### src/rtl/time_hm_counter_if.sv
// Increment-level inputs and BCD time outputs of the hour/minute counter.
// master drives the increment levels; slave is the counter itself.
interface time_hm_counter_if;
  logic       inc_m;
  logic       inc_h;
  logic [7:0] min_bcd;
  logic [7:0] hour_bcd;
  logic       m_out;
  logic       pm;

  modport master (
    output inc_m, inc_h,
    input  min_bcd, hour_bcd, m_out, pm
  );

  modport slave (
    input  inc_m, inc_h,
    output min_bcd, hour_bcd, m_out, pm
  );
endinterface

### src/rtl/time_hm_counter.sv
// BCD minute/hour counter with synchronised, edge-detected increment inputs.
// Optional 12-hour mode with PM flag is enabled by defining HOUR12_EN.
module time_hm_counter #(
  parameter int SYNC_STAGES = 2,
  parameter int CARRY_LEN   = 1
) (
  input  logic               clk,
  input  logic               rst_n,
  time_hm_counter_if.slave   bus
);

  localparam int CW = (CARRY_LEN > 1) ? $clog2(CARRY_LEN + 1) : 1;

`ifdef HOUR12_EN
  localparam logic [7:0] HOUR_RST = 8'h12;
`else
  localparam logic [7:0] HOUR_RST = 8'h00;
`endif

  logic [SYNC_STAGES-1:0] r_sync_m, r_sync_h;
  logic                   r_prev_m, r_prev_h;
  logic                   w_step_m, w_step_h;

  logic [3:0] r_min_t, r_min_u, r_hour_t, r_hour_u;
  logic [3:0] w_min_t_nxt, w_min_u_nxt, w_hour_t_nxt, w_hour_u_nxt;
  logic       w_min_wrap, w_pm_toggle;
  logic [CW-1:0] r_carry_cnt;

  // NOTE: sequential state uses non-blocking assignments so every flop
  // samples the pre-edge value of its neighbours.
  always_ff @(posedge clk or negedge rst_n) begin
    if (!rst_n) begin
      r_sync_m <= '0;
      r_sync_h <= '0;
      r_prev_m <= 1'b0;
      r_prev_h <= 1'b0;
    end else begin
      r_sync_m <= {r_sync_m[SYNC_STAGES-2:0], bus.inc_m};
      r_sync_h <= {r_sync_h[SYNC_STAGES-2:0], bus.inc_h};
      r_prev_m <= r_sync_m[SYNC_STAGES-1];
      r_prev_h <= r_sync_h[SYNC_STAGES-1];
    end
  end

  assign w_step_m = r_sync_m[SYNC_STAGES-1] & ~r_prev_m;
  assign w_step_h = r_sync_h[SYNC_STAGES-1] & ~r_prev_h;

  // NOTE: every output of a combinational block gets a default first,
  // otherwise untaken branches would infer latches.
  always_comb begin
    w_min_t_nxt = r_min_t;
    w_min_u_nxt = r_min_u;
    w_min_wrap  = 1'b0;
    if (w_step_m) begin
      if (r_min_u >= 4'd9) begin
        w_min_u_nxt = 4'd0;
        if (r_min_t >= 4'd5) begin
          w_min_t_nxt = 4'd0;
          w_min_wrap  = 1'b1;
        end else begin
          w_min_t_nxt = r_min_t + 4'd1;
        end
      end else begin
        w_min_u_nxt = r_min_u + 4'd1;
      end
    end
  end

  always_comb begin
    w_hour_t_nxt = r_hour_t;
    w_hour_u_nxt = r_hour_u;
    w_pm_toggle  = 1'b0;
    if (w_step_h) begin
`ifdef HOUR12_EN
      // 12 wraps to 01; 11 -> 12 is the AM/PM boundary.
      if (r_hour_t == 4'd1 && r_hour_u >= 4'd2) begin
        w_hour_t_nxt = 4'd0;
        w_hour_u_nxt = 4'd1;
      end else if (r_hour_t == 4'd1 && r_hour_u == 4'd1) begin
        w_hour_u_nxt = 4'd2;
        w_pm_toggle  = 1'b1;
      end else if (r_hour_u >= 4'd9) begin
        w_hour_t_nxt = 4'd1;
        w_hour_u_nxt = 4'd0;
      end else begin
        w_hour_u_nxt = r_hour_u + 4'd1;
      end
`else
      if (r_hour_t >= 4'd2 && r_hour_u >= 4'd3) begin
        w_hour_t_nxt = 4'd0;
        w_hour_u_nxt = 4'd0;
      end else if (r_hour_u >= 4'd9) begin
        w_hour_t_nxt = r_hour_t + 4'd1;
        w_hour_u_nxt = 4'd0;
      end else begin
        w_hour_u_nxt = r_hour_u + 4'd1;
      end
`endif
    end
  end

  always_ff @(posedge clk or negedge rst_n) begin
    if (!rst_n) begin
      r_min_t     <= 4'd0;
      r_min_u     <= 4'd0;
      r_hour_t    <= HOUR_RST[7:4];
      r_hour_u    <= HOUR_RST[3:0];
      r_carry_cnt <= '0;
    end else begin
      r_min_t  <= w_min_t_nxt;
      r_min_u  <= w_min_u_nxt;
      r_hour_t <= w_hour_t_nxt;
      r_hour_u <= w_hour_u_nxt;
      // A new wrap reloads the pulse length even if a pulse is still running.
      if (w_min_wrap)
        r_carry_cnt <= CW'(CARRY_LEN);
      else if (r_carry_cnt != '0)
        r_carry_cnt <= r_carry_cnt - CW'(1);
    end
  end

`ifdef HOUR12_EN
  logic r_pm;
  always_ff @(posedge clk or negedge rst_n) begin
    if (!rst_n)
      r_pm <= 1'b0;
    else if (w_pm_toggle)
      r_pm <= ~r_pm;
  end
  assign bus.pm = r_pm;
`else
  assign bus.pm = 1'b0;
`endif

  assign bus.min_bcd  = {r_min_t, r_min_u};
  assign bus.hour_bcd = {r_hour_t, r_hour_u};
  assign bus.m_out    = (r_carry_cnt != '0);

endmodule

### src/flat_wrapper.sv
// flat-port wrapper written by rule: the top's interface ports become plain ports
module time_hm_counter_flat 
#(
  parameter int SYNC_STAGES = 2,
  parameter int CARRY_LEN   = 1
)
  (clk, rst_n, bus_inc_m, bus_inc_h, bus_min_bcd, bus_hour_bcd, bus_m_out, bus_pm);
  time_hm_counter_if bus_i ();
  input  logic clk;
  input  logic rst_n;
  input wire logic [$bits(bus_i.inc_m)-1:0] bus_inc_m;
  input wire logic [$bits(bus_i.inc_h)-1:0] bus_inc_h;
  output wire logic [$bits(bus_i.min_bcd)-1:0] bus_min_bcd;
  output wire logic [$bits(bus_i.hour_bcd)-1:0] bus_hour_bcd;
  output wire logic [$bits(bus_i.m_out)-1:0] bus_m_out;
  output wire logic [$bits(bus_i.pm)-1:0] bus_pm;
  assign bus_i.inc_m = bus_inc_m;
  assign bus_i.inc_h = bus_inc_h;
  assign bus_min_bcd = bus_i.min_bcd;
  assign bus_hour_bcd = bus_i.hour_bcd;
  assign bus_m_out = bus_i.m_out;
  assign bus_pm = bus_i.pm;
  time_hm_counter #(.SYNC_STAGES(SYNC_STAGES), .CARRY_LEN(CARRY_LEN)) u_core (.clk(clk), .rst_n(rst_n), .bus(bus_i));
endmodule
### config.mk
export PLATFORM = asap7
export DESIGN_NAME = time_hm_counter_flat
export DESIGN_NICKNAME = d
export VERILOG_FILES = /design/src/rtl/time_hm_counter_if.sv /design/src/rtl/time_hm_counter.sv /design/src/flat_wrapper.sv
export SDC_FILE = /design/constraint.sdc
export NUM_CORES = 1
export LEC_CHECK = 0
export ABC_AREA = 1
export BUFFER_PORTS_ARGS = -buffer_cell BUFx4_ASAP7_75t_R
export CELL_PAD_IN_SITES_DETAIL_PLACEMENT = 1
export CELL_PAD_IN_SITES_GLOBAL_PLACEMENT = 1
export CORE_ASPECT_RATIO = 0.6
export CORE_MARGIN = 0.5
export CORE_UTILIZATION = 39
export CORNER = BC
export DETAILED_ROUTE_END_ITERATION = 8
export PLACE_DENSITY_LB_ADDON = 0.25
export SYNTH_ARGS = -nofsm -noshare
export SYNTH_HDL_FRONTEND = slang
export SYNTH_SLANG_ARGS = --single-unit
### constraint.sdc
# times in ps, capacitances in fF
create_clock -name clk -period 150 [get_ports clk]
set_input_delay 7.5 -clock clk [delete_from_list [all_inputs] [get_ports clk]]
set_output_delay 7.5 -clock clk [all_outputs]
set_load 1 [all_outputs]
-- After elaboration in Yosys (flattened, before gate mapping)
Cells that the tools add are included.
- add/subtract/negate cells: 5
- multiplexer cells: 11
- reductions and logical operators: 4
- order comparisons: 5
- bitwise logic cells: 4
- operator list (cell ; number):
    $mux 4 ; 6
    $add 4x1->4 const B ; 4
    $ge 4x2->1 const B ; 2
    $ge 4x4->1 const B ; 2
    $mux 1 ; 5
    $ge 4x3->1 const B ; 1
    $reduce_and 2->1 ; 2
    $and 1x1->1 ; 2
    $not 1->1 ; 2
    $reduce_bool 2->1 ; 1
    $logic_and 1x1->1 ; 1
    $sub 1x1->1 const B ; 1
- input bits: 4
- word-level logic and storage cells: 38
- register bits: 23
- output and inout port bits: 18

-- Logic depth before layout (Yosys ltp)
Gate-level depths: netlist (run 1).
- depth after elaboration: 5
- gate-level depth with buffers: 7
- depth with buffers taken out: 6

-- Least setup slack after synthesis (run 1)
Ideal clock, no wire load.
- kind: flip-flop to flip-flop
- start point: reg u_core.r_hour_u[0]
- end point: reg u_core.r_hour_t[0]
- period minus slack after synthesis: 155.9 ps
- stages on the path, launching flop included: 7
- arrival time: 141.0 ps
- library setup time: 14.9 ps
- slack: -5.9 ps
- cells stage by stage: DFFASRHQNx1 > NOR2x2 > NOR2x2 > NOR2x2 > OAI21x1 > NOR2x1 > NOR2x1
- cells in the longest elaborated chain, start to end: 4
- elaborated cells between the ends (all ways): 6
- classes of those cells: order compare: 2; mux: 1; reduce/logical: 3
- ends and longest elaborated chain (item ; line ; source):
    from (decl) ; time_hm_counter.sv:24 ; logic [3:0] r_min_t, r_min_u, r_hour_t, r_hour_u;
    from (signal assigned) ; time_hm_counter.sv:107 ; r_hour_u <= HOUR_RST[3:0];
    from (signal assigned) ; time_hm_counter.sv:113 ; r_hour_u <= w_hour_u_nxt;
    $ge 4x2->1 ; time_hm_counter.sv:89 ; if (r_hour_t >= 4'd2 && r_hour_u >= 4'd3) begin
    $logic_and 1x1->1 ; time_hm_counter.sv:89 ;
    $reduce_bool 2->1 (no source line) ; - ;
    $reduce_and 2->1 (no source line) ; - ;
    to (signal assigned) ; time_hm_counter.sv:106 ; r_hour_t <= HOUR_RST[7:4];
    to (signal assigned) ; time_hm_counter.sv:112 ; r_hour_t <= w_hour_t_nxt;
    to (decl) ; time_hm_counter.sv:24 ;
Parallel ways exist; a longest one is shown, timed or not.
A chain may end at the register's enable or synchronous reset.

-- Worst setup path after layout (run 1)
Same ends and word-level chain as after synthesis.

==> impl_metrics.prom, run 1 <==
# TYPE chip_impl_metric gauge
chip_impl_metric{name="placementRows",unit=""} 18
chip_impl_metric{name="dr.first_iter.drc_count",unit=""} 3
chip_impl_metric{name="clk_path_buf_depth",unit=""} 2
chip_impl_info{name="worstSetupStartpointType",value="flop"} 1
chip_impl_info{name="failed_checks",value="negative setup slack"} 1
chip_impl_metric{name="critical_path_required",unit="ps"} 172
chip_impl_metric{name="vdd_ir_drop_max",unit="mV"} 9.34
chip_impl_metric{name="layout-area-overhead-vs-synth",unit="%"} 34.4
chip_impl_metric{name="total_leakage_power",unit="nW"} 10.1
chip_impl_info{name="largest_cells_by_area_after_synthesis",value="DFFASRHQNx1 (53%), NAND2x1 (6.7%), NOR2x1 (6.1%)"} 1
chip_impl_metric{name="finalMaxSlewViolations",unit=""} 0
chip_impl_metric{name="power.share.combinational",unit=""} 0.559
chip_impl_info{name="rsz_0062_raised_after_global_routing",value="yes"} 1
chip_impl_metric{name="finalHoldWorstSlack",unit="ps"} 3.93
chip_impl_info{name="cts-root-buf",value="BUFx2"} 1
chip_impl_info{name="cts_tree",value="done"} 1
chip_impl_metric{name="grt_pass1_wl",unit="um"} 434
chip_impl_metric{name="ys_warn_count",unit=""} 1
chip_impl_metric{name="global_route.overflow_total",unit=""} 0
chip_impl_info{name="hold_class",value="input port to async pin"} 1
chip_impl_metric{name="floorplan.core_area",unit="sq um"} 39.6
chip_impl_metric{name="clock_sinks",unit=""} 22
chip_impl_metric{name="route.detailed.drc",unit=""} 0
chip_impl_metric{name="cts_inserted_buffers",unit=""} 3
chip_impl_metric{name="post_synth.cell_area_avg",unit="sq um"} 0.143
chip_impl_metric{name="finalSetupTns",unit="ps"} -3.20
chip_impl_metric{name="n_antenna_cell",unit=""} 0
chip_impl_metric{name="mapped_cells",unit=""} 110
chip_impl_metric{name="fin_crit",unit="ps"} 152
chip_impl_metric{name="maxSlewHeadroom",unit=""} 0.764
chip_impl_metric{name="power_switching_share",unit=""} 0.382
chip_impl_metric{name="die_height",unit="um"} 5.92
chip_impl_info{name="layout.cells.most_common_list",value="DFFASRHQNx1 (22), TIEHIx1 (22), INVx1 (21)"} 1
chip_impl_metric{name="initial_core_util",unit=""} 0.397
chip_impl_metric{name="worst_setup_hold_path_clk_slew",unit="ps"} 28
chip_impl_metric{name="hold_vio_cnt_final",unit=""} 0
chip_impl_info{name="crit_path_end_kind",value="flop"} 1
chip_impl_metric{name="multi_input_comb_area",unit="sq um"} 5.96
chip_impl_info{name="synth_area_leader_cell",value="DFFASRHQNx1"} 1
chip_impl_metric{name="yosys.cell_types.count",unit=""} 20
chip_impl_metric{name="dp_hpwl",unit="um"} 190
chip_impl_metric{name="io_buffers",unit=""} 19
chip_impl_metric{name="h-tree-depth",unit=""} 1
chip_impl_info{name="setup.worst_path.class",value="flop to flop"} 1
chip_impl_metric{name="power_switching",unit="uW"} 407
chip_impl_metric{name="num-fill-cells",unit=""} 292
chip_impl_metric{name="worst_clock_skew",unit="ps"} 3.30
chip_impl_metric{name="min_period_over_period",unit=""} 1.01
chip_impl_metric{name="final_wirelength",unit="um"} 257
chip_impl_metric{name="final_critical_path_setup_slack",unit="ps"} -1.80
chip_impl_metric{name="io_pins",unit=""} 22
chip_impl_metric{name="max_slew.worst_pin.slew",unit="ps"} 75.5
chip_impl_metric{name="ys_seq_elements",unit=""} 22
chip_impl_metric{name="regArea",unit="sq um"} 8.34
chip_impl_metric{name="gpl.final_weighted_congestion",unit=""} 0.531
chip_impl_metric{name="synth-seq-area-share",unit=""} 0.530
chip_impl_metric{name="drt_first_pass_iters",unit=""} 2
chip_impl_metric{name="post-synth-top-area-fraction",unit=""} 0.530
chip_impl_metric{name="worst-path-max-fanout",unit=""} 7
chip_impl_metric{name="num-nets-final",unit=""} 173
chip_impl_metric{name="dr_wl_m3",unit="um"} 114
chip_impl_metric{name="cellInternalPower",unit="uW"} 658
chip_impl_metric{name="dr_total_vias",unit=""} 1043
chip_impl_metric{name="max_clock_freq",unit="MHz"} 6590
chip_impl_metric{name="power.share.sequential",unit=""} 0.323
chip_impl_info{name="run_status",value="finished with violations"} 1
chip_impl_metric{name="post_synth_instance_area",unit="sq um"} 15.7
chip_impl_metric{name="postRouteAntennaNets",unit=""} 0
chip_impl_metric{name="finalSetupViolCount",unit=""} 2
chip_impl_metric{name="m4RoutedLength",unit="um"} 14
chip_impl_metric{name="wl_per_cell",unit="um"} 1.26
chip_impl_metric{name="drt-vias-per-instance",unit=""} 5.11
chip_impl_metric{name="drt-m2-wl",unit="um"} 120
chip_impl_metric{name="final_layout_size_suffix_gt1_frac",unit=""} 0.351
chip_impl_metric{name="clockPowerShare",unit=""} 0.118
chip_impl_metric{name="grt_util_all_layers",unit=""} 0.0638
chip_impl_metric{name="maxCapViolations",unit=""} 0
chip_impl_metric{name="clk_latency",unit="ps"} 35
chip_impl_metric{name="die_w",unit="um"} 9.20
chip_impl_metric{name="maximum_number_of_pins_on_one_net_before_global_route_repair",unit=""} 23
chip_impl_metric{name="die_area",unit="sq um"} 54.5
chip_impl_metric{name="worst-endpoint-arrival",unit="ps"} 174
chip_impl_metric{name="power.density",unit="nW/um^2"} 50300
chip_impl_metric{name="grt_pass1_vias",unit=""} 1002
[power groups by stage]
| stage | clock network, mW | registers [mW] | logic [mW] |
|---|---|---|---|
| after global placement | 0 | 0.348 | 0.568 |
| final | 0.126 | 0.344 | 0.595 |
| after global routing | 0.133 | 0.349 | 0.624 |
| after floorplan | 0 | 0.351 | 0.391 |
| after detailed placement | 0 | 0.351 | 0.572 |
| after CTS | 0.129 | 0.345 | 0.585 |
[critical path, cell delays in order (launching register included)]
cell         delay (ps)
DFFASRHQNx1          56
NOR2x2               16
NOR2x2               12
NOR2x2                9
OAI21x1              23
NOR2x1               14
NOR2x1                9
[path summary, 6_finish.rpt]
path	start	to	slack, ps	cells past startpoint
max	u_core.r_hour_u[0]$_DFFE_PN0P_	u_core.r_hour_t[0]$_DFFE_PN0P_	-2	6
min	rst_n	u_core.r_hour_u[2]$_DFFE_PN0P_	4	3
max reg2reg	u_core.r_hour_u[0]$_DFFE_PN0P_	u_core.r_hour_t[0]$_DFFE_PN0P_	-2	6
min reg2reg	u_core.r_sync_m[0]$_DFF_PN0_	u_core.r_sync_m[1]$_DFF_PN0_	32	1
max in group asynchronous	rst_n	u_core.r_sync_h[1]$_DFF_PN0_	126	3
min in group clk	bus_inc_h	u_core.r_sync_h[0]$_DFF_PN0_	10	4
[per-stage QoR]
step	util	total power [mW]	worst slack, ps	std cells	instance area, sq um
2_1_floorplan	-	0.742	-5.23	132	16.7
3_3_place_gp	0.503	0.917	3.24	190	19.9
3_5_place_dp	0.503	0.923	0.0878	190	19.9
4_1_cts	0.530	1.06	-2.93	203	21.0
5_1_grt	0.534	1.11	-7.80	204	21.2
6_report	0.534	1.06	-1.80	204	21.2
[per-layer routing]
metal | up-vias | part of all wire | GRT usage
M3 | 45 | 0.44 | 0.114
M2 | 572 | 0.47 | 0.155
M7 | - | 0 | 0
M5 | 0 | 0.031 | 0.0157
M6 | 0 | 0 | 0
M4 | 11 | 0.054 | 0.0311
M1 | 415 | - | -
[layout make-up]
type / instances / share of cell area
Tap cell: 36 / 0.0496
Multi-Input combinational cell: 58 / 0.282
Clock buffer: 4 / 0.0186
Inverter: 25 / 0.0544
Sequential cell: 22 / 0.394
Tie cell: 24 / 0.0496
Timing Repair Buffer: 35 / 0.152
[cells in the mapped netlist]
cell type    count
DFFASRHQNx1     22
INVx1           21
AOI211x1         1
INVx2            4
OAI21x1          6
NAND2x1         12
NOR2x2           3
BUFx6f           1
NOR2x1          11
AO21x1           5
TIEHIx1          1
AND3x1           4
TIELOx1          1
XNOR2x2          1
BUFx2            2
AND2x2           5
OR2x2            1
AOI21x1          3
XOR2x2           2
OA21x2           4
[cells by family after synthesis]
group	Yosys count	share of synthesized area
and+or+nand+nor	36	0.211
other	2	0.00556
DFF	22	0.530
AOI/OAI and AO/OA	19	0.131
buffers and inverters	28	0.0917
xor gates and xnor gates	3	0.0306
[state kept, by name (all words and copies together) (netlist names)]
signal and count:
u_core.bus.m_out 1, u_core.r_hour_t 4, u_core.r_hour_u 4, u_core.r_min_t 3
u_core.r_min_u 4, u_core.r_prev_h 1, u_core.r_prev_m 1, u_core.r_sync_h 2
u_core.r_sync_m 2
[timing repair]
action | in CTS | in global routing
endpoints found under the setup margin | 3 | 8
gates resized for setup | 0 | 1
hold buffers | 8 | 0
endpoints found under the hold margin | 24 | 0
pin swaps | 2 | 0
setup buffers | 1 | 1
Note: power is estimated with default switching activity, not from simulation.
==> inputs of run 2 (changes only) <==
CORE_MARGIN = default   (was 0.5)
==> run 2 against run 1 <==
The run still ends with negative setup slack unresolved; global-route usage is 0.90 points lower; first-iteration DRC count grew to 7.0 times the previous value; die area is 30% higher; final area is 1.1% lower; core utilization is 2.5 points higher; final cell count is 1.5% lower; combinational power is 1% higher; non-clock buffer count stayed put; clock skew is 0.35 ps lower; count of clock-buffer cells in the layout is 1 lower; register-to-register slack hardly changed; critical path type unchanged; critical endpoint is now u_core.r_hour_t[1]$_DFFE_PN0P_.
==> impl_metrics.prom, run 2 (synthesis results as in run 1) <==
# TYPE chip_impl_metric gauge
chip_impl_metric{name="maximum_number_of_pins_on_one_net_before_global_route_repair",unit=""} 23
chip_impl_metric{name="dr_total_vias",unit=""} 1057
chip_impl_metric{name="vdd_ir_drop_max",unit="mV"} 8.70
chip_impl_metric{name="dp_hpwl",unit="um"} 214
chip_impl_metric{name="placementRows",unit=""} 17
chip_impl_metric{name="multi_input_comb_area",unit="sq um"} 5.96
chip_impl_metric{name="final_wirelength",unit="um"} 283
chip_impl_metric{name="finalCoreUtilization",unit=""} 0.559
chip_impl_info{name="run_status",value="finished with violations"} 1
chip_impl_metric{name="worst_setup_hold_path_clk_slew",unit="ps"} 27
chip_impl_metric{name="worst-endpoint-arrival",unit="ps"} 175
chip_impl_metric{name="max_clock_freq",unit="MHz"} 6560
chip_impl_metric{name="worst_clock_skew",unit="ps"} 2.95
chip_impl_metric{name="global_route.overflow_total",unit=""} 0
chip_impl_metric{name="clock_sinks",unit=""} 22
chip_impl_metric{name="final_critical_path_setup_slack",unit="ps"} -2.55
chip_impl_metric{name="finalHoldWorstSlack",unit="ps"} 5.75
chip_impl_metric{name="stdcell_area",unit="sq um"} 20.9
chip_impl_metric{name="route.detailed.drc",unit=""} 0
chip_impl_metric{name="num-fill-cells",unit=""} 278
chip_impl_info{name="crit_family",value="simple AND/OR/NAND/NOR gates"} 1
chip_impl_metric{name="postRouteAntennaNets",unit=""} 0
chip_impl_metric{name="critical_path_required",unit="ps"} 173
chip_impl_metric{name="h-tree-depth",unit=""} 1
chip_impl_metric{name="die_w",unit="um"} 10.2
chip_impl_info{name="crit_path_frequent_cell",value="NOR2x2"} 1
chip_impl_metric{name="worst_r2r_path_depth",unit=""} 6
chip_impl_metric{name="hold_vio_cnt_final",unit=""} 0
chip_impl_metric{name="fin_crit",unit="ps"} 153
chip_impl_metric{name="finalSetupViolCount",unit=""} 3
chip_impl_metric{name="power.density",unit="nW/um^2"} 49700
chip_impl_info{name="layout.cells.most_common_list",value="DFFASRHQNx1 (22), TIEHIx1 (22), INVx1 (21)"} 1
chip_impl_metric{name="drt-m2-wl",unit="um"} 112
chip_impl_metric{name="drt_first_pass_iters",unit=""} 2
chip_impl_info{name="failed_checks",value="negative setup slack"} 1
chip_impl_metric{name="clk_path_buf_depth",unit=""} 2
chip_impl_metric{name="m4RoutedLength",unit="um"} 24
chip_impl_metric{name="die_area",unit="sq um"} 70.6
chip_impl_metric{name="maxCapViolations",unit=""} 0
chip_impl_info{name="worstSetupStartpointType",value="flop"} 1
chip_impl_metric{name="worst-path-max-fanout",unit=""} 7
chip_impl_metric{name="min_period_over_period",unit=""} 1.02
chip_impl_metric{name="fin_cells",unit=""} 201
chip_impl_info{name="cts_tree",value="done"} 1
chip_impl_metric{name="final_layout_size_suffix_gt1_frac",unit=""} 0.347
chip_impl_metric{name="die_height",unit="um"} 6.92
chip_impl_info{name="cts-root-buf",value="BUFx2"} 1
chip_impl_info{name="setup.worst_path.class",value="flop to flop"} 1
chip_impl_metric{name="wl_per_cell",unit="um"} 1.41
chip_impl_metric{name="floorplan.core_area",unit="sq um"} 37.4
chip_impl_metric{name="dr.first_iter.drc_count",unit=""} 21
chip_impl_metric{name="report.power.total",unit="mW"} 1.04
chip_impl_metric{name="regArea",unit="sq um"} 8.34
chip_impl_metric{name="cts_inserted_buffers",unit=""} 3
chip_impl_metric{name="grt_pass1_vias",unit=""} 1087
chip_impl_metric{name="maxSlewHeadroom",unit=""} 0.767
chip_impl_info{name="largestRegisters",value="u_core.r_hour_t (4), u_core.r_hour_u (4), u_core.r_min_u (4)"} 1
chip_impl_info{name="timing.critical_path.cells",value="NOR2x2 > NOR2x2 > NOR2x2 > OAI21x1 > NOR2x1 > NOR2x1"} 1
chip_impl_metric{name="dr_wl_m3",unit="um"} 139
chip_impl_metric{name="gpl.final_weighted_congestion",unit=""} 0.519
chip_impl_metric{name="max_slew.worst_pin.slew",unit="ps"} 74.5
chip_impl_metric{name="io_pins",unit=""} 22
chip_impl_metric{name="num-nets-final",unit=""} 173
chip_impl_metric{name="initial_core_util",unit=""} 0.421
chip_impl_metric{name="post-place-ws",unit="ps"} -1.16
chip_impl_metric{name="layout-area-overhead-vs-synth",unit="%"} 33.0
chip_impl_metric{name="critical_path_depth",unit=""} 6
chip_impl_metric{name="grt_util_all_layers",unit=""} 0.0548
chip_impl_metric{name="grt_pass1_wl",unit="um"} 493
chip_impl_metric{name="placed_cell_area",unit="sq um"} 19.9
chip_impl_info{name="rsz_0062_raised_after_global_routing",value="yes"} 1
chip_impl_metric{name="post-place-cells",unit=""} 188
chip_impl_metric{name="total_leakage_power",unit="nW"} 9.94
chip_impl_info{name="hold_class",value="input port to async pin"} 1
chip_impl_info{name="library_cell_contributing_the_largest_single_delay_on_the_critical_path",value="DFFASRHQNx1"} 1
chip_impl_metric{name="n_antenna_cell",unit=""} 0
chip_impl_metric{name="finalSetupTns",unit="ps"} -5.86
chip_impl_metric{name="path_buf_inv",unit=""} 0
chip_impl_metric{name="drt-vias-per-instance",unit=""} 5.26
chip_impl_metric{name="finalMaxSlewViolations",unit=""} 0
chip_impl_metric{name="clk_latency",unit="ps"} 35
chip_impl_metric{name="io_buffers",unit=""} 19
chip_impl_info{name="crit_path_end_kind",value="flop"} 1
chip_impl_metric{name="critical_path.max_stage_delay",unit="ps"} 56
## run 2: cell types whose count changed in the layout (fill, tap and decap cells not counted), sizes merged
| cell | previous run | this run |
|---|---|---|
| BUF | 39 | 38 |
## run 2: metal layers
metal / share of wire / track usage / vias to the layer above
M2: 0.40 / 0.128 / 580
M7: 0 / 0 / -
M1: - / - / 414
M5: 0.021 / 0.0108 / 0
M6: 0 / 0 / 0
M4: 0.085 / 0.0249 / 16
M3: 0.49 / 0.105 / 47
## run 2: what timing repair did
action	CTS	global route
resized for setup	0	1
gates cloned	0	0
setup buffers	1	1
hold buffers	8	0
setup endpoints to repair	4	11
endpoints found under the hold margin	24	0
pin swaps	2	1
## run 2: worst paths after layout
path | from | to | slack [ps]
max in group asynchronous | rst_n | u_core.r_sync_m[0]$_DFF_PN0_ | 126
worst max-delay path | u_core.r_hour_u[1]$_DFFE_PN0P_ | u_core.r_hour_t[1]$_DFFE_PN0P_ | -3
worst min-delay path | rst_n | u_core.r_hour_t[3]$_DFFE_PN0P_ | 6
worst min register to register | u_core.r_sync_m[0]$_DFF_PN0_ | u_core.r_sync_m[1]$_DFF_PN0_ | 32
min in group clk | bus_inc_h | u_core.r_sync_h[0]$_DFF_PN0_ | 10
worst max register to register | u_core.r_hour_u[1]$_DFFE_PN0P_ | u_core.r_hour_t[1]$_DFFE_PN0P_ | -3
## run 2: where the power goes
part           internal [mW]  switching [mW]  leakage [nW]  total [mW]
Sequential             0.286          0.0581          2.50       0.344
Clock                 0.0275          0.0654         0.130      0.0929
Combinational          0.316           0.287          7.31       0.603
Total                  0.630           0.410          9.94        1.04
## run 2: layout make-up
| cell class | instances | area share |
|---|---|---|
| Tie cell | 24 | 0.0501 |
| Inverter | 25 | 0.0550 |
| Sequential cell | 22 | 0.398 |
| Clock buffer | 3 | 0.0104 |
| Tap cell | 34 | 0.0474 |
| Timing Repair Buffer | 35 | 0.154 |
| Multi-Input combinational cell | 58 | 0.285 |
## run 2: tightest hold or removal path: stages
cell and delay (ps):
BUFx2 10, BUFx4 16, BUFx2 35
==> inputs of run 3 (changes only) <==
CORE_ASPECT_RATIO = default   (was 0.6)
==> run 3 against run 2 <==
The run still ends with negative setup slack unresolved; sequential share of layout area is 0.82 points lower; register-to-register slack hardly changed; die area is 1.2% lower; total power is 2.9% higher; worst hold slack worse by 1.8 ps; flip-flop and latch count stayed put; clock power is 36% higher; combinational power hardly changed; critical path depth stayed put; highest routed layer unchanged.
==> impl_metrics.prom, run 3 (synthesis results as in run 1) <==
# TYPE chip_impl_metric gauge
chip_impl_info{name="run_status",value="finished with violations"} 1
chip_impl_info{name="failed_checks",value="negative setup slack"} 1
chip_impl_info{name="crit_path_end",value="u_core.r_hour_t[0]$_DFFE_PN0P_"} 1
chip_impl_metric{name="dr.first_iter.drc_count",unit=""} 11
chip_impl_metric{name="power.density",unit="nW/um^2"} 50100
chip_impl_info{name="timing.rr.end",value="u_core.r_hour_t[0]$_DFFE_PN0P_"} 1
chip_impl_metric{name="regToRegSetupSlack",unit="ps"} -3
chip_impl_metric{name="min_period_over_period",unit=""} 1.02
chip_impl_info{name="largestRegisters",value="u_core.r_hour_t (4), u_core.r_hour_u (4), u_core.r_min_u (4)"} 1
chip_impl_info{name="library_cell_contributing_the_largest_single_delay_on_the_critical_path",value="DFFASRHQNx1"} 1
chip_impl_metric{name="placementRows",unit=""} 23
chip_impl_metric{name="worst_r2r_path_depth",unit=""} 6
chip_impl_metric{name="n_antenna_cell",unit=""} 0
chip_impl_metric{name="maxSlewHeadroom",unit=""} 0.777
chip_impl_metric{name="final_wirelength",unit="um"} 274
chip_impl_metric{name="dr_total_vias",unit=""} 1045
chip_impl_info{name="crit_path_frequent_cell",value="NOR2x2"} 1
chip_impl_info{name="cts-root-buf",value="BUFx2"} 1
chip_impl_metric{name="total_leakage_power",unit="nW"} 10.0
chip_impl_metric{name="final_layout_size_suffix_gt1_frac",unit=""} 0.347
chip_impl_metric{name="num-nets-final",unit=""} 172
chip_impl_metric{name="floorplan.core_area",unit="sq um"} 39.2
chip_impl_metric{name="drt_first_pass_iters",unit=""} 2
chip_impl_metric{name="path_buf_inv",unit=""} 0
chip_impl_info{name="layout.cells.most_common_list",value="DFFASRHQNx1 (22), TIEHIx1 (22), INVx1 (21)"} 1
chip_impl_metric{name="maxCapViolations",unit=""} 0
chip_impl_metric{name="clk_path_buf_depth",unit=""} 2
chip_impl_metric{name="initial_core_util",unit=""} 0.401
chip_impl_metric{name="worst-endpoint-arrival",unit="ps"} 176
chip_impl_metric{name="fin_cells",unit=""} 213
chip_impl_metric{name="dp_hpwl",unit="um"} 210
chip_impl_info{name="timing.critical_path.cells",value="NOR2x2 > NOR2x2 > NOR2x2 > OAI21x1 > NOR2x1 > NOR2x1"} 1
chip_impl_metric{name="h-tree-depth",unit=""} 1
chip_impl_metric{name="clock_sinks",unit=""} 22
chip_impl_metric{name="io_buffers",unit=""} 19
chip_impl_info{name="rsz_0062_raised_after_global_routing",value="yes"} 1
chip_impl_metric{name="finalMaxSlewViolations",unit=""} 0
chip_impl_metric{name="worst-path-max-fanout",unit=""} 7
chip_impl_metric{name="gpl.final_weighted_congestion",unit=""} 0.502
chip_impl_metric{name="final_critical_path_setup_slack",unit="ps"} -2.88
chip_impl_info{name="worstSetupStartpointType",value="flop"} 1
chip_impl_metric{name="cts_inserted_buffers",unit=""} 3
chip_impl_metric{name="max_clock_freq",unit="MHz"} 6540
chip_impl_metric{name="stdcell_area",unit="sq um"} 21.4
chip_impl_metric{name="post-place-cells",unit=""} 199
chip_impl_info{name="hold_class",value="input port to async pin"} 1
chip_impl_metric{name="num-fill-cells",unit=""} 286
chip_impl_info{name="crit_path_end_kind",value="flop"} 1
chip_impl_metric{name="global_route.overflow_total",unit=""} 0
chip_impl_metric{name="route.detailed.drc",unit=""} 0
chip_impl_metric{name="die_w",unit="um"} 8.35
chip_impl_metric{name="wl_per_cell",unit="um"} 1.29
chip_impl_info{name="setup.worst_path.class",value="flop to flop"} 1
chip_impl_info{name="worstSetupStartpoint",value="u_core.r_hour_u[0]$_DFFE_PN0P_"} 1
chip_impl_metric{name="maximum_number_of_pins_on_one_net_before_global_route_repair",unit=""} 23
chip_impl_metric{name="layout-area-overhead-vs-synth",unit="%"} 35.7
chip_impl_metric{name="io_pins",unit=""} 22
chip_impl_metric{name="vdd_ir_drop_max",unit="mV"} 12.2
chip_impl_metric{name="max_slew.worst_pin.slew",unit="ps"} 71.2
chip_impl_metric{name="placed_cell_area",unit="sq um"} 20.1
chip_impl_metric{name="drt-vias-per-instance",unit=""} 4.91
chip_impl_metric{name="hold_vio_cnt_final",unit=""} 0
chip_impl_metric{name="postRouteAntennaNets",unit=""} 0
chip_impl_metric{name="finalSetupViolCount",unit=""} 2
chip_impl_info{name="crit_family",value="simple AND/OR/NAND/NOR gates"} 1
chip_impl_metric{name="grt_util_all_layers",unit=""} 0.0542
chip_impl_metric{name="report.power.total",unit="mW"} 1.07
chip_impl_metric{name="worst_setup_hold_path_clk_slew",unit="ps"} 29
chip_impl_metric{name="fin_crit",unit="ps"} 153
chip_impl_metric{name="critical_path_depth",unit=""} 6
chip_impl_metric{name="grt_pass1_vias",unit=""} 1127
chip_impl_metric{name="grt_pass1_wl",unit="um"} 473
chip_impl_metric{name="worst_clock_skew",unit="ps"} 3.31
chip_impl_info{name="worst_r2r_startpoint",value="u_core.r_hour_u[0]$_DFFE_PN0P_"} 1
chip_impl_info{name="cts_tree",value="done"} 1
chip_impl_metric{name="die_area",unit="sq um"} 69.8
chip_impl_metric{name="clk_latency",unit="ps"} 36
chip_impl_metric{name="finalHoldWorstSlack",unit="ps"} 3.97
chip_impl_metric{name="critical_path_required",unit="ps"} 173
chip_impl_metric{name="critical_path.max_stage_delay",unit="ps"} 56
chip_impl_metric{name="die_height",unit="um"} 8.35
-- run 3: worst reg2reg max path, stage delays in order (launching register included) --
cell and delay, ps:
DFFASRHQNx1 56, NOR2x2 16, NOR2x2 12, NOR2x2 9, OAI21x1 23, NOR2x1 16
NOR2x1 9
-- run 3: worst min path at each step --
stage / from / end / slack (ps)
after floorplan: rst_n / u_core.bus.m_out$_DFF_PN0_ / -9
after global placement: bus_inc_h / u_core.r_sync_h[0]$_DFF_PN0_ / 14
after detailed placement: bus_inc_h / u_core.r_sync_h[0]$_DFF_PN0_ / 14
after CTS: rst_n / u_core.r_hour_t[2]$_DFFE_PN0P_ / 5
after global routing: rst_n / u_core.r_hour_t[2]$_DFFE_PN0P_ / 5
final: rst_n / u_core.r_hour_t[2]$_DFFE_PN0P_ / 4
-- run 3: power by group --
part / switching [mW] / internal [mW] / leakage (nW) / total (mW)
clock network: 0.0689 / 0.0573 / 0.283 / 0.126
registers: 0.0571 / 0.286 / 2.50 / 0.343
logic: 0.285 / 0.316 / 7.25 / 0.601
total: 0.411 / 0.659 / 10.0 / 1.07
-- run 3: timing repair --
action | CTS | global route
endpoints found under the setup margin | 2 | 11
resized for setup | 0 | 1
hold buffers | 8 | 0
pin swaps | 2 | 1
hold endpoints to repair | 24 | 0
setup buffers | 0 | 2
-- run 3: metrics by stage --
stage                      util  setup TNS, ps  setup slack [ps]
after floorplan               -          -26.2             -5.23
after global placement    0.513              0              5.62
after detailed placement  0.513              0             0.624
after CTS                 0.538          -3.66             -2.00
after global routing      0.545          -28.4             -9.72
final                     0.545          -3.21             -2.88
-- run 3: cell type report --
| type | count | area, sq um | share of cell area |
|---|---|---|---|
| clock buffer | 4 | 0.394 | 0.0184 |
| inverter | 25 | 1.15 | 0.0539 |
| multi-input combinational | 58 | 5.96 | 0.279 |
| sequential | 22 | 8.34 | 0.390 |
| tap | 46 | 1.34 | 0.0628 |
| tie | 24 | 1.05 | 0.0491 |
| timing repair buffer | 34 | 3.13 | 0.147 |
-- run 3: per-layer routing --
metal	track usage	up-vias	wire [um]
M1	-	413	-
M2	0.0952	585	95
M3	0.128	32	155
M4	0.0194	15	13
M5	0.0197	0	10
M6	0	0	0
M7	0	-	0
